## src/rtl/mux_stream_pkg.sv

```systemverilog
// Shared constants and helpers for the N-channel stream multiplexer.
package mux_stream_pkg;

    localparam logic MODE_FIXED = 1'b0;
    localparam logic MODE_RR    = 1'b1;

    // Ceiling log2, never below 1 so a 2-channel mux still has a 1-bit index.
    function automatic int clog2(input int n);
        int r;
        r = 0;
        for (int i = 0; i < 31; i++) begin
            if ((1 << i) < n) r = i + 1;
        end
        if (r < 1) r = 1;
        return r;
    endfunction

endpackage

```

## src/rtl/rr_arbiter_n.sv

```systemverilog
// Round-robin arbiter: first requester at or after ptr wins, ptr moves past
// the winner only when the caller reports that the grant was consumed.
module rr_arbiter_n
    import mux_stream_pkg::*;
#(
    parameter  int NUM_CH = 4,
    localparam int SEL_W  = clog2(NUM_CH)
) (
    input  logic              clk,
    input  logic              rst,
    input  logic [NUM_CH-1:0] req,
    input  logic              advance,
    output logic [SEL_W-1:0]  grant_idx,
    output logic              grant_vld
);

    logic [SEL_W-1:0] ptr;

    // Search ptr, ptr+1, ... with wrap; one extra bit keeps the sum exact.
    always_comb begin : search_p
        logic [SEL_W:0]   sum;
        logic [SEL_W-1:0] idx;
        grant_idx = '0;
        grant_vld = 1'b0;
        sum       = '0;
        idx       = '0;
        for (int i = 0; i < NUM_CH; i++) begin
            sum = {1'b0, ptr} + (SEL_W+1)'(i);
            if (sum >= (SEL_W+1)'(NUM_CH)) sum = sum - (SEL_W+1)'(NUM_CH);
            idx = sum[SEL_W-1:0];
            if (!grant_vld && req[idx]) begin
                grant_vld = 1'b1;
                grant_idx = idx;
            end
        end
    end

    // Pointer advances past the consumed grant, wrapping at NUM_CH-1.
    always_ff @(posedge clk) begin
        if (rst) begin
            ptr <= '0;
        end else if (advance && grant_vld) begin
            if (grant_idx == SEL_W'(NUM_CH - 1)) ptr <= '0;
            else                                 ptr <= grant_idx + 1'b1;
        end
    end

endmodule

```

## src/rtl/mux_stream_n.sv

```systemverilog
// N-channel valid/ready stream mux with fixed-select or round-robin grant
// feeding a single registered output stage (1 beat/cycle, no skid buffer).
module mux_stream_n
    import mux_stream_pkg::*;
#(
    parameter  int NUM_CH = 4,
    parameter  int DATA_W = 8,
    localparam int SEL_W  = clog2(NUM_CH)
) (
    input  logic                     clk,
    input  logic                     rst,
    input  logic                     mode,
    input  logic [SEL_W-1:0]         sel,
    input  logic [NUM_CH-1:0]        in_valid,
    input  logic [NUM_CH*DATA_W-1:0] in_data,
    output logic [NUM_CH-1:0]        in_ready,
    output logic                     out_valid,
    output logic [DATA_W-1:0]        out_data,
    output logic [SEL_W-1:0]         out_ch,
    input  logic                     out_ready
);

    typedef enum logic {EMPTY = 1'b0, FULL = 1'b1} state_t;

    state_t             state_q, state_d;
    logic [SEL_W-1:0]   arb_idx, grant_idx;
    logic               arb_vld, grant_vld;
    logic               load_en, in_xfer, advance;
    logic [DATA_W-1:0]  din;

    rr_arbiter_n #(.NUM_CH(NUM_CH)) u_arb (
        .clk       (clk),
        .rst       (rst),
        .req       (in_valid),
        .advance   (advance),
        .grant_idx (arb_idx),
        .grant_vld (arb_vld)
    );

    // Mode mux: sel wins in fixed mode; out-of-range sel grants nobody.
    always_comb begin
        grant_idx = arb_idx;
        grant_vld = arb_vld;
        if (mode == MODE_FIXED) begin
            grant_idx = sel;
            grant_vld = (int'(sel) < NUM_CH);
        end
    end

    // Output slot can take a beat when empty or draining this cycle.
    assign load_en = (state_q == EMPTY) | out_ready;

    for (genvar k = 0; k < NUM_CH; k++) begin : g_rdy
        assign in_ready[k] = ~rst & load_en & grant_vld & (grant_idx == SEL_W'(k));
    end

    assign in_xfer = |(in_valid & in_ready);
    assign advance = in_xfer & (mode == MODE_RR);

    // Only the granted channel's data is routed toward the register.
    always_comb begin
        din = '0;
        for (int k = 0; k < NUM_CH; k++) begin
            if (grant_vld && grant_idx == SEL_W'(k)) din = in_data[k*DATA_W +: DATA_W];
        end
    end

    // Output FSM next state: fill on input transfer, empty on drain without refill.
    always_comb begin
        state_d = state_q;
        case (state_q)
            EMPTY:   if (in_xfer) state_d = FULL;
            FULL:    if (out_ready && !in_xfer) state_d = EMPTY;
            default: state_d = EMPTY;
        endcase
    end

    // Output FSM state register.
    always_ff @(posedge clk) begin
        if (rst) state_q <= EMPTY;
        else     state_q <= state_d;
    end

    // Beat/channel register, held stable unless a new beat is accepted.
    always_ff @(posedge clk) begin
        if (rst) begin
            out_data <= '0;
            out_ch   <= '0;
        end else if (in_xfer) begin
            out_data <= din;
            out_ch   <= grant_idx;
        end
    end

    assign out_valid = (state_q == FULL);

endmodule

```

## config.mk

```make
export PLATFORM = asap7
export DESIGN_NAME = mux_stream_n
export DESIGN_NICKNAME = d
export VERILOG_FILES = /design/src/rtl/mux_stream_pkg.sv /design/src/rtl/rr_arbiter_n.sv /design/src/rtl/mux_stream_n.sv
export SDC_FILE = /design/constraint.sdc
export NUM_CORES = 1
export LEC_CHECK = 0
export ABC_CLOCK_PERIOD_IN_PS = 330
export BUFFER_PORTS_ARGS = -buffer_cell BUFx2_ASAP7_75t_R
export CORE_ASPECT_RATIO = 0.5
export CORE_MARGIN = 1
export CORE_UTILIZATION = 40
export CORNER = TC
export CTS_BUF_LIST = BUFx8_ASAP7_75t_R
export DETAILED_ROUTE_END_ITERATION = 10
export PLACE_DENSITY = 0.74
export SLEW_MARGIN = 20
export SYNTH_ARGS = -nofsm -noshare
export SYNTH_HDL_FRONTEND = slang
export SYNTH_SLANG_ARGS = --single-unit
```

## constraint.sdc

```tcl
# times in ps, capacitances in fF
create_clock -name clk -period 330 [get_ports clk]
set_clock_uncertainty 5 [all_clocks]
set_input_delay 16.5 -clock clk [delete_from_list [all_inputs] [get_ports clk]]
set_output_delay 16.5 -clock clk [all_outputs]
set_load 0.5 [all_outputs]
```

==> flow_summary.toml, run 1 <==
[hold_path]
hold_start = "rst"
min_to = "out_valid$_SDFF_PP0_"
hold_path.class = "in2reg"
holdPathStages = 4

[timing]
fin_ws_ps = -14.20
fin_setup_tns_ps = -111.2
setup_violations = 9
hold_viol = 0
slew_viol_final = 0
tightest_slew_ps = 64.93
period_minus_slack_ps = 344.2
period_share = 1.043
fmax_mhz = 2905
relSlewSlack = 0.7971
rsz0062_at_grt = "yes"

[detailed_routing]
vias = 1562
via_per_inst = 6.821
drc = 0
wl_um = 397
detail-route-antenna-nets = 0
wire_per_inst_um = 1.734
drtIter0Drc = 65
first_pass_iters = 3

[global_route]
grtUsagem3 = 0.1716
grt_max_degree = 13
grt_pass1_vias = 1646
grt_pass1_wl_um = 620
top_usage_layer = "M3"
grtUsagem4 = 0.01848
grt_usage = 0.07401
grt_overflow = 0
gr-usage-m2 = 0.1351

[pwr]
p_int_uw = 133.6
p_total_uw = 184.5
ir_worst_vdd_uv = 2248
power_switching_uw = 50.87
powerDensity_nw_per_um2 = 8637
power_leakage_nw = 19.53
power_frac_clock = 0.263
seq_power_share = 0.312
pwr-share-comb = 0.425
swShare = 0.2757

[die]
die_w_um = 10.48
die_area_um2 = 65.37
ioPinCount = 57
start_util = 0.4214
die_h_um = 6.239
fp-row-count = 15
core_um2 = 34.12

[outcome]
status = "finished, violations left"
violations = "setup timing"

[setup_path]
timing.rr.end = "out_data[3]$_SDFFE_PP0P_"
end_kind = "register"
regToRegSetupSlack_ps = -14
cp-start-kind = "register"
r2r-start = "u_arb.ptr[1]$_SDFFE_PP0P_"
crit_arrival_ps = 378
worstSetupStartpoint = "u_arb.ptr[1]$_SDFFE_PP0P_"
path_class = "reg2reg"
required_ps = 363
cp_max_fo = 10
reg2reg_depth = 9

[synth]
netlist_top_cells_area = "DFFHQNx1 (26%), AO21x1 (11%), OA211x2 (9.7%)"
syn_avg_cell_area_um2 = 0.1159
synth_comb_area_leader = "compound AO/OA/AOI/OAI gates"
ys_ff_latch = 13
netlist_instances = 124
yosys_warnings = 1
synth_nets = 166
yosysUniqueCellTypes = 25
yosys.area_share.simple = 0.2150
netlist.area_leader.share = 0.2637
synth_compound_area_frac = 0.4219
seq_area_frac_synth = 0.2637
synth_xor_area_frac = 0.01116
synth_area_um2 = 14.38
synthAdderAreaFrac = 0
synth_top_area_cell = "DFFHQNx1"

[layout]
final_common_cell = "BUFx2"
multi_input_area_um2 = 9.331
fillerInstances = 216
final_cell_area_um2 = 21.36
layout_common_cells = "BUFx2 (59), INVx1 (20), AO21x1 (18)"
n_antenna_cell = 0
area_growth_pct = 48.58
instances_no_fill = 229
drive_gt1_frac = 0.5779
layout.nets = 242
register_area_um2 = 3.791

[placement]
dp_hpwl_um = 332
post-place-cells = 221
numPortBuffers = 56
pre_cts_ws_ps = -15.87
placed_cell_area_um2 = 20.47
gp_congestion = 0.5270

[clock_network]
insertion_delay_ps = 43
htreeDepth = 1
root_buffer = "BUFx8"
cts.path.max_buffers = 2
cts_tree = "built"
numCtsBuffers = 3
path_clk_slew_ps = 13
cts.sinks = 13

[run]
drv_cap = 0
[flip-flops by register name, indices dropped and copies added, names as in the netlist]
signal / count
out_ch: 2
out_valid: 1
out_data: 8
u_arb.ptr: 2
[Yosys cell counts]
cell	instances
DFFHQNx1	13
OAI21x1	1
NAND2x1	3
AOI221x1	1
AND2x4	1
AO32x2	1
AO221x1	2
BUFx6f	1
OA21x2	2
AO21x1	18
AND3x1	4
INVx1	19
AND4x1	2
OR5x1	1
AND2x2	10
OR3x1	9
XNOR2x2	1
AOI21x1	3
OR2x2	1
AO221x2	1
BUFx2	4
AO222x2	6
NOR2x1	3
OA211x2	12
AO32x1	5
[layout make-up]
cell class | count | share of cell area
clock inverter | 1 | 0.002048
sequential | 13 | 0.1775
inverter | 19 | 0.03891
clock buffer | 3 | 0.02457
tap | 30 | 0.04096
timing repair buffer | 76 | 0.2792
multi-input combinational | 87 | 0.4369
[worst max-delay path, stage by stage (launching register included)]
cell and delay (ps):
DFFHQNx1 59, AND2x2 27, AO21x1 24, AO221x2 35
AO32x2 38, AND2x4 21, AO32x1 37, BUFx6f 25
OR3x1 30, OA211x2 35
[repair_timing]
item	4_1_cts	5_1_grt
endpoints found under the setup margin	9	10
gates cloned	0	0
hold endpoints to repair	2	0
hold buffers	3	0
setup buffers	1	0
resized for setup	0	1
[power groups by stage]
stage | logic, mW | registers [mW] | clock network (mW)
2_1_floorplan | 0.0489 | 0.0588 | 0
3_3_place_gp | 0.0761 | 0.0588 | 0
3_5_place_dp | 0.0770 | 0.0589 | 0
4_1_cts | 0.0784 | 0.0575 | 0.0489
5_1_grt | 0.0819 | 0.0577 | 0.0507
6_report | 0.0784 | 0.0575 | 0.0486
[metal layers]
metal  part of all wire  routed length, um
M2                 0.31                122
M3                 0.50                200
M4                0.088                 35
M5                0.098                 39
M6                    0                  0
M7                    0                  0
[logic make-up (layout without fill, tap and decap cells)]
kind of cell    after synthesis  in the layout
xor+xnor                      1              1
simple gates                 34             34
compound gates               52             52
buf+inv                      24             99
flops                        13             13
[stage by stage]
step | hold WS, ps | util
floorplan | 6.209 | -
global placement | 28.13 | 0.6000
detailed placement | 28.27 | 0.6000
CTS | 12.29 | 0.6256
global route | 13.89 | 0.6261
finish | 12.49 | 0.6261
[how the worst max path moves through the flow]
stage	endpoint	slack, ps	depth (start not counted)
after floorplan	out_data[0]$_SDFFE_PP0P_	-25	9
after global placement	out_data[1]$_SDFFE_PP0P_	-9	9
after detailed placement	out_data[1]$_SDFFE_PP0P_	-16	8
after CTS	out_data[3]$_SDFFE_PP0P_	-12	9
after global routing	out_data[3]$_SDFFE_PP0P_	-22	9
final	out_data[3]$_SDFFE_PP0P_	-14	9
(Power assumes the default switching activity.)
==> inputs of run 2 (changes only) <==
- CORE_MARGIN: 1 -> 2.5
- GPL_TIMING_DRIVEN: unset -> 0
- TNS_END_PERCENT: unset -> 1
==> run 2 against run 1 <==
Effect of this change: first-iteration DRC count fell by 18%; critical path type unchanged; setup slack got worse by 7.1 ps; critical path depth is the same; highest routed layer unchanged; die area rose by 90%; register-to-register slack worse by 7 ps; global-route usage fell by 2.9 points; cell area rose by 0.48%; clock-buffer cell count unchanged; flip-flop and latch count unchanged; combinational power is essentially flat; the run still ends with setup timing unresolved; clock power hardly changed.
==> flow_summary.toml, run 2 (synthesis results as in run 1) <==
[layout]
top_regs = "out_data (8), out_ch (2), u_arb.ptr (2)"
layout.nets = 242
instances_no_fill = 227
drive_gt1_frac = 0.5879
layout_common_cells = "BUFx2 (61), INVx1 (20), AO21x1 (18)"
area_growth_pct = 49.29
n_antenna_cell = 0
final_common_cell = "BUFx2"
top_register = "out_data"
largest_register_ffs = 8

[clock_network]
path_clk_slew_ps = 13
htreeDepth = 1
root_buffer = "BUFx8"
insertion_delay_ps = 43
cts.path.max_buffers = 2
numCtsBuffers = 3
cts_tree = "built"
cts.sinks = 13

[die]
die_h_um = 9.239
core_um2 = 31.84
die_w_um = 13.48
start_util = 0.4515
fp-row-count = 14
ioPinCount = 57
die_area_um2 = 124.5

[timing]
period_minus_slack_ps = 351.3
relSlewSlack = 0.8275
fin_hold_ws_ps = 13.88
slew_viol_final = 0
period_share = 1.064
rsz0062_at_grt = "yes"
tightest_slew_ps = 55.19
hold_viol = 0
fmax_mhz = 2847
setup_violations = 9
fin_ws_ps = -21.26

[detailed_routing]
detail-route-antenna-nets = 0
drc = 0
first_pass_iters = 3
via_per_inst = 6.828
drtIter0Drc = 53
wire_per_inst_um = 2.115
vias = 1550
wl_um = 480

[global_route]
grt_overflow = 0
grt_pass1_wl_um = 720
grt_usage = 0.04541
grt_pass1_vias = 1481
grt_max_degree = 11

[hold_path]
holdPathStages = 4
hold_start = "out_ready"
min_to = "out_valid$_SDFF_PP0_"
hold_path.class = "in2reg"

[setup_path]
reg2reg_depth = 9
regToRegSetupSlack_ps = -21
required_ps = 363
path_class = "reg2reg"
end_kind = "register"
r2r-start = "u_arb.ptr[1]$_SDFFE_PP0P_"
cp_top_family = "compound AO/OA/AOI/OAI gates"
cp_cell_sequence = "BUFx3 -> OA211x2 -> OA21x2 -> AO32x2 -> AND2x4 -> AO32x2 -> BUFx6f -> OR3x1 -> OA211x2"
crit_slowest_cell = "DFFHQNx1"
cp_max_fo = 5
critPathMaxStageDelay_ps = 59
crit_arrival_ps = 384
timing.rr.end = "out_data[7]$_SDFFE_PP0P_"
cp-start-kind = "register"
path_buf_inv = 2

[placement]
gp_congestion = 0.5377
numPortBuffers = 56
post-place-cells = 208
pre_cts_ws_ps = -49.15
dp_hpwl_um = 395.8

[run]
drv_cap = 0

[pwr]
ir_worst_vdd_uv = 1862
swShare = 0.2747
powerDensity_nw_per_um2 = 8599
p_int_uw = 133.8
pwr-share-comb = 0.426
power_switching_uw = 50.69
power_leakage_nw = 20.01
seq_power_share = 0.312
power_frac_clock = 0.262

[outcome]
violations = "setup timing"
status = "finished, violations left"
-- run 2: cell count changes in the layout (fill, tap and decap cells not counted) --
cell    change
BUFx3       -4
BUFx2       +2
BUFx6f      +2
AO32x1      -1
AO32x2      +1
NOR2x1      -1
NOR2x2      +1
-- run 2: cell type report --
class / instances / area [um2]
Timing Repair Buffer: 72 / 5.613
Buffer: 4 / 0.4374
Inverter: 19 / 0.8311
Sequential cell: 13 / 3.791
Clock buffer: 3 / 0.5249
Tap cell: 28 / 0.8165
Clock inverter: 1 / 0.04374
Fill cell: 185 / 10.38
Multi-Input combinational cell: 87 / 9.404
-- run 2: what timing repair did --
action	4_1_cts	5_1_grt
hold endpoints to repair	2	0
hold buffers	3	0
setup buffers	11	1
setup endpoints to repair	12	11
gates resized for setup	1	6
pin swaps	10	4
gates cloned	1	0
-- run 2: worst max-delay path by stage --
stage	cells after the start	startpoint	slack, ps	end
5_1_grt	9	u_arb.ptr[1]$_SDFFE_PP0P_	-26	out_data[2]$_SDFFE_PP0P_
6_report	9	u_arb.ptr[1]$_SDFFE_PP0P_	-21	out_data[7]$_SDFFE_PP0P_
3_5_place_dp	8	u_arb.ptr[1]$_SDFFE_PP0P_	-49	out_data[7]$_SDFFE_PP0P_
2_1_floorplan	9	u_arb.ptr[1]$_SDFFE_PP0P_	-25	out_data[0]$_SDFFE_PP0P_
4_1_cts	9	u_arb.ptr[1]$_SDFFE_PP0P_	-19	out_data[0]$_SDFFE_PP0P_
3_3_place_gp	8	u_arb.ptr[1]$_SDFFE_PP0P_	-48	out_data[5]$_SDFFE_PP0P_
-- run 2: through the flow --
step | power, mW | TNS [ps] | cell area (um2) | util
floorplan | 0.1077 | -220.7 | 14.38 | -
global placement | 0.1285 | -448.1 | 19.27 | 0.6053
detailed placement | 0.1290 | -456.0 | 19.27 | 0.6053
CTS | 0.1830 | -155.6 | 21.10 | 0.6625
global route | 0.1904 | -216.6 | 21.46 | 0.6740
finish | 0.1845 | -173.9 | 21.46 | 0.6740
-- run 2: metal layers --
layer	part of all wire	routed length, um	global-route usage	vias up
M3	0.44	212	0.08327	105
M2	0.35	167	0.08892	785
M7	0	0	0	-
M6	0	0	0	0
M5	0.11	54	0.03340	0
M1	-	-	-	619
M4	0.096	46	0.01794	41
-- run 2: power groups by stage --
stage / logic (mW) / registers, mW / clock network [mW]
2_1_floorplan: 0.0489 / 0.0588 / 0
3_3_place_gp: 0.0694 / 0.0590 / 0
3_5_place_dp: 0.0699 / 0.0591 / 0
4_1_cts: 0.0772 / 0.0576 / 0.0482
5_1_grt: 0.0826 / 0.0578 / 0.0500
6_report: 0.0786 / 0.0577 / 0.0483
-- run 2: worst register-to-register path: cells and delay by family, from the launching register on --
kind,cells,stage delay [ps]
AO/OA/AOI/OAI,5,180
buffers and inverters,2,52
AND/OR/NAND/NOR,2,50
flip-flops,1,59
==> inputs of run 3 (changes only) <==
- CORE_MARGIN: 2.5 -> unset
==> run 3 against run 2 <==
Effect of this change: the run still ends with setup timing unresolved; wire length is 16% lower; sequential power hardly changed; global-route usage is 3.0 points higher; non-clock buffer count is 2 lower; cell area is 2.0% lower; die area is 48% lower; register-to-register slack hardly changed; critical path depth stayed put; fmax is 0.41% lower; clock power is 1% lower; power is 1.6% lower; flip-flop and latch count stayed put.
==> flow_summary.toml, run 3 (synthesis results as in run 1) <==
[hold_path]
hold_start = "out_ready"
hold_path.class = "in2reg"
min_to = "out_valid$_SDFF_PP0_"
holdPathStages = 4

[setup_path]
cp_max_fo = 5
path_buf_inv = 2
crit_slowest_cell = "DFFHQNx1"
end_kind = "register"
crit_arrival_ps = 387
cp_top_family = "compound AO/OA/AOI/OAI gates"
cp_cell_sequence = "BUFx3 -> OA211x2 -> OA21x2 -> AO32x2 -> AND2x4 -> AO32x1 -> BUFx3 -> OR3x1 -> OA211x2"
critPathMaxStageDelay_ps = 58
timing.rr.end = "out_data[4]$_SDFFE_PP0P_"
regToRegSetupSlack_ps = -23
cp-start-kind = "register"
reg2reg_depth = 9
r2r-start = "u_arb.ptr[1]$_SDFFE_PP0P_"
required_ps = 364
path_class = "reg2reg"

[layout]
top_register = "out_data"
fillerInstances = 202
layout.nets = 240
multi_input_area_um2 = 9.331
largest_register_ffs = 8
register_area_um2 = 3.791
finish.utilization = 0.6167
layout_common_cells = "BUFx2 (61), INVx1 (20), AO21x1 (18)"
instances_no_fill = 227
top_regs = "out_data (8), out_ch (2), u_arb.ptr (2)"
drive_gt1_frac = 0.5736
area_growth_pct = 46.35
n_antenna_cell = 0
final_common_cell = "BUFx2"

[global_route]
grt_pass1_wl_um = 624
grt_max_degree = 11
grt_overflow = 0
grt_pass1_vias = 1586
grt_usage = 0.07511

[clock_network]
path_clk_slew_ps = 12
htreeDepth = 1
insertion_delay_ps = 43
cts.path.max_buffers = 2
cts.sinks = 13
root_buffer = "BUFx8"
numCtsBuffers = 3
cts_tree = "built"

[pwr]
powerDensity_nw_per_um2 = 8632
p_total_uw = 181.6
ir_worst_vdd_uv = 2044
power_leakage_nw = 18.99

[placement]
dp_hpwl_um = 306.8
numPortBuffers = 56
post-place-cells = 210
gp_congestion = 0.5334

[outcome]
violations = "setup timing"
status = "finished, violations left"

[timing]
fin_ws_ps = -22.71
rsz0062_at_grt = "yes"
tightest_slew_ps = 67.05
slew_viol_final = 0
period_share = 1.069
period_minus_slack_ps = 352.7
hold_viol = 0
relSlewSlack = 0.7905
fin_setup_tns_ps = -186.3
setup_violations = 9
fmax_mhz = 2835

[die]
ioPinCount = 57
die_h_um = 6.239
start_util = 0.4214
fp-row-count = 15
die_w_um = 10.48
die_area_um2 = 65.37
core_um2 = 34.12

[detailed_routing]
wl_um = 402
wire_per_inst_um = 1.771
drt-m2-wl_um = 130
detail-route-antenna-nets = 0
vias = 1564
drtIter0Drc = 59
via_per_inst = 6.890
drc = 0
wl_m3_um = 183
first_pass_iters = 4
dr_wl_m4_um = 35

[run]
drv_cap = 0
==> run 3: final cells by class <==
cell class / instances / area share
Buffer: 4 / 0.01802
Clock buffer: 3 / 0.02495
Clock inverter: 1 / 0.002079
Inverter: 19 / 0.03950
Multi-Input combinational cell: 87 / 0.4435
Sequential cell: 13 / 0.1802
Tap cell: 30 / 0.04158
Timing Repair Buffer: 70 / 0.2502
==> run 3: worst register-to-register path: stages, from the launching register on <==
cell and delay, ps:
DFFHQNx1 58, BUFx3 27, OA211x2 34, OA21x2 30
AO32x2 40, AND2x4 21, AO32x1 41, BUFx3 29
OR3x1 29, OA211x2 35
==> run 3: layer usage <==
metal,part of all wire,up-vias,GRT usage
M7,0,-,0
M6,0,0,0
M5,0.13,0,0.04889
M4,0.087,52,0.02218
M3,0.46,114,0.1593
M2,0.32,783,0.1396
M1,-,615,-
==> run 3: where the power goes <==
part           internal, mW  switching, mW
logic                0.0450         0.0314
registers            0.0555        0.00210
clock network        0.0313         0.0162
==> run 3: per-stage QoR <==
stage	setup WS, ps	hold slack (ps)	area [um2]
after detailed placement	-47.29	28.08	19.33
after CTS	-21.30	12.66	21.02
after global placement	-46.16	27.81	19.33
final	-22.71	13.62	21.04
after floorplan	-24.52	6.209	14.38
after global routing	-29.72	14.08	21.04
==> run 3: repair_timing <==
action | in CTS | in global routing
hold buffers | 3 | 0
pin swaps | 6 | 1
setup endpoints to repair | 12 | 10
resized for setup | 2 | 1
setup buffers | 10 | 0
cloned | 1 | 0
endpoints found under the hold margin | 1 | 0
==> run 3: worst max path at each step <==
| stage | from | endpoint | slack (ps) | depth (start not counted) |
|---|---|---|---|---|
| final | u_arb.ptr[1]$_SDFFE_PP0P_ | out_data[4]$_SDFFE_PP0P_ | -23 | 9 |
| after global placement | u_arb.ptr[1]$_SDFFE_PP0P_ | out_data[7]$_SDFFE_PP0P_ | -46 | 8 |
| after detailed placement | u_arb.ptr[1]$_SDFFE_PP0P_ | out_data[7]$_SDFFE_PP0P_ | -47 | 8 |
| after global routing | u_arb.ptr[1]$_SDFFE_PP0P_ | out_data[0]$_SDFFE_PP0P_ | -30 | 9 |
| after floorplan | u_arb.ptr[1]$_SDFFE_PP0P_ | out_data[0]$_SDFFE_PP0P_ | -25 | 9 |
| after CTS | u_arb.ptr[1]$_SDFFE_PP0P_ | out_data[0]$_SDFFE_PP0P_ | -21 | 9 |
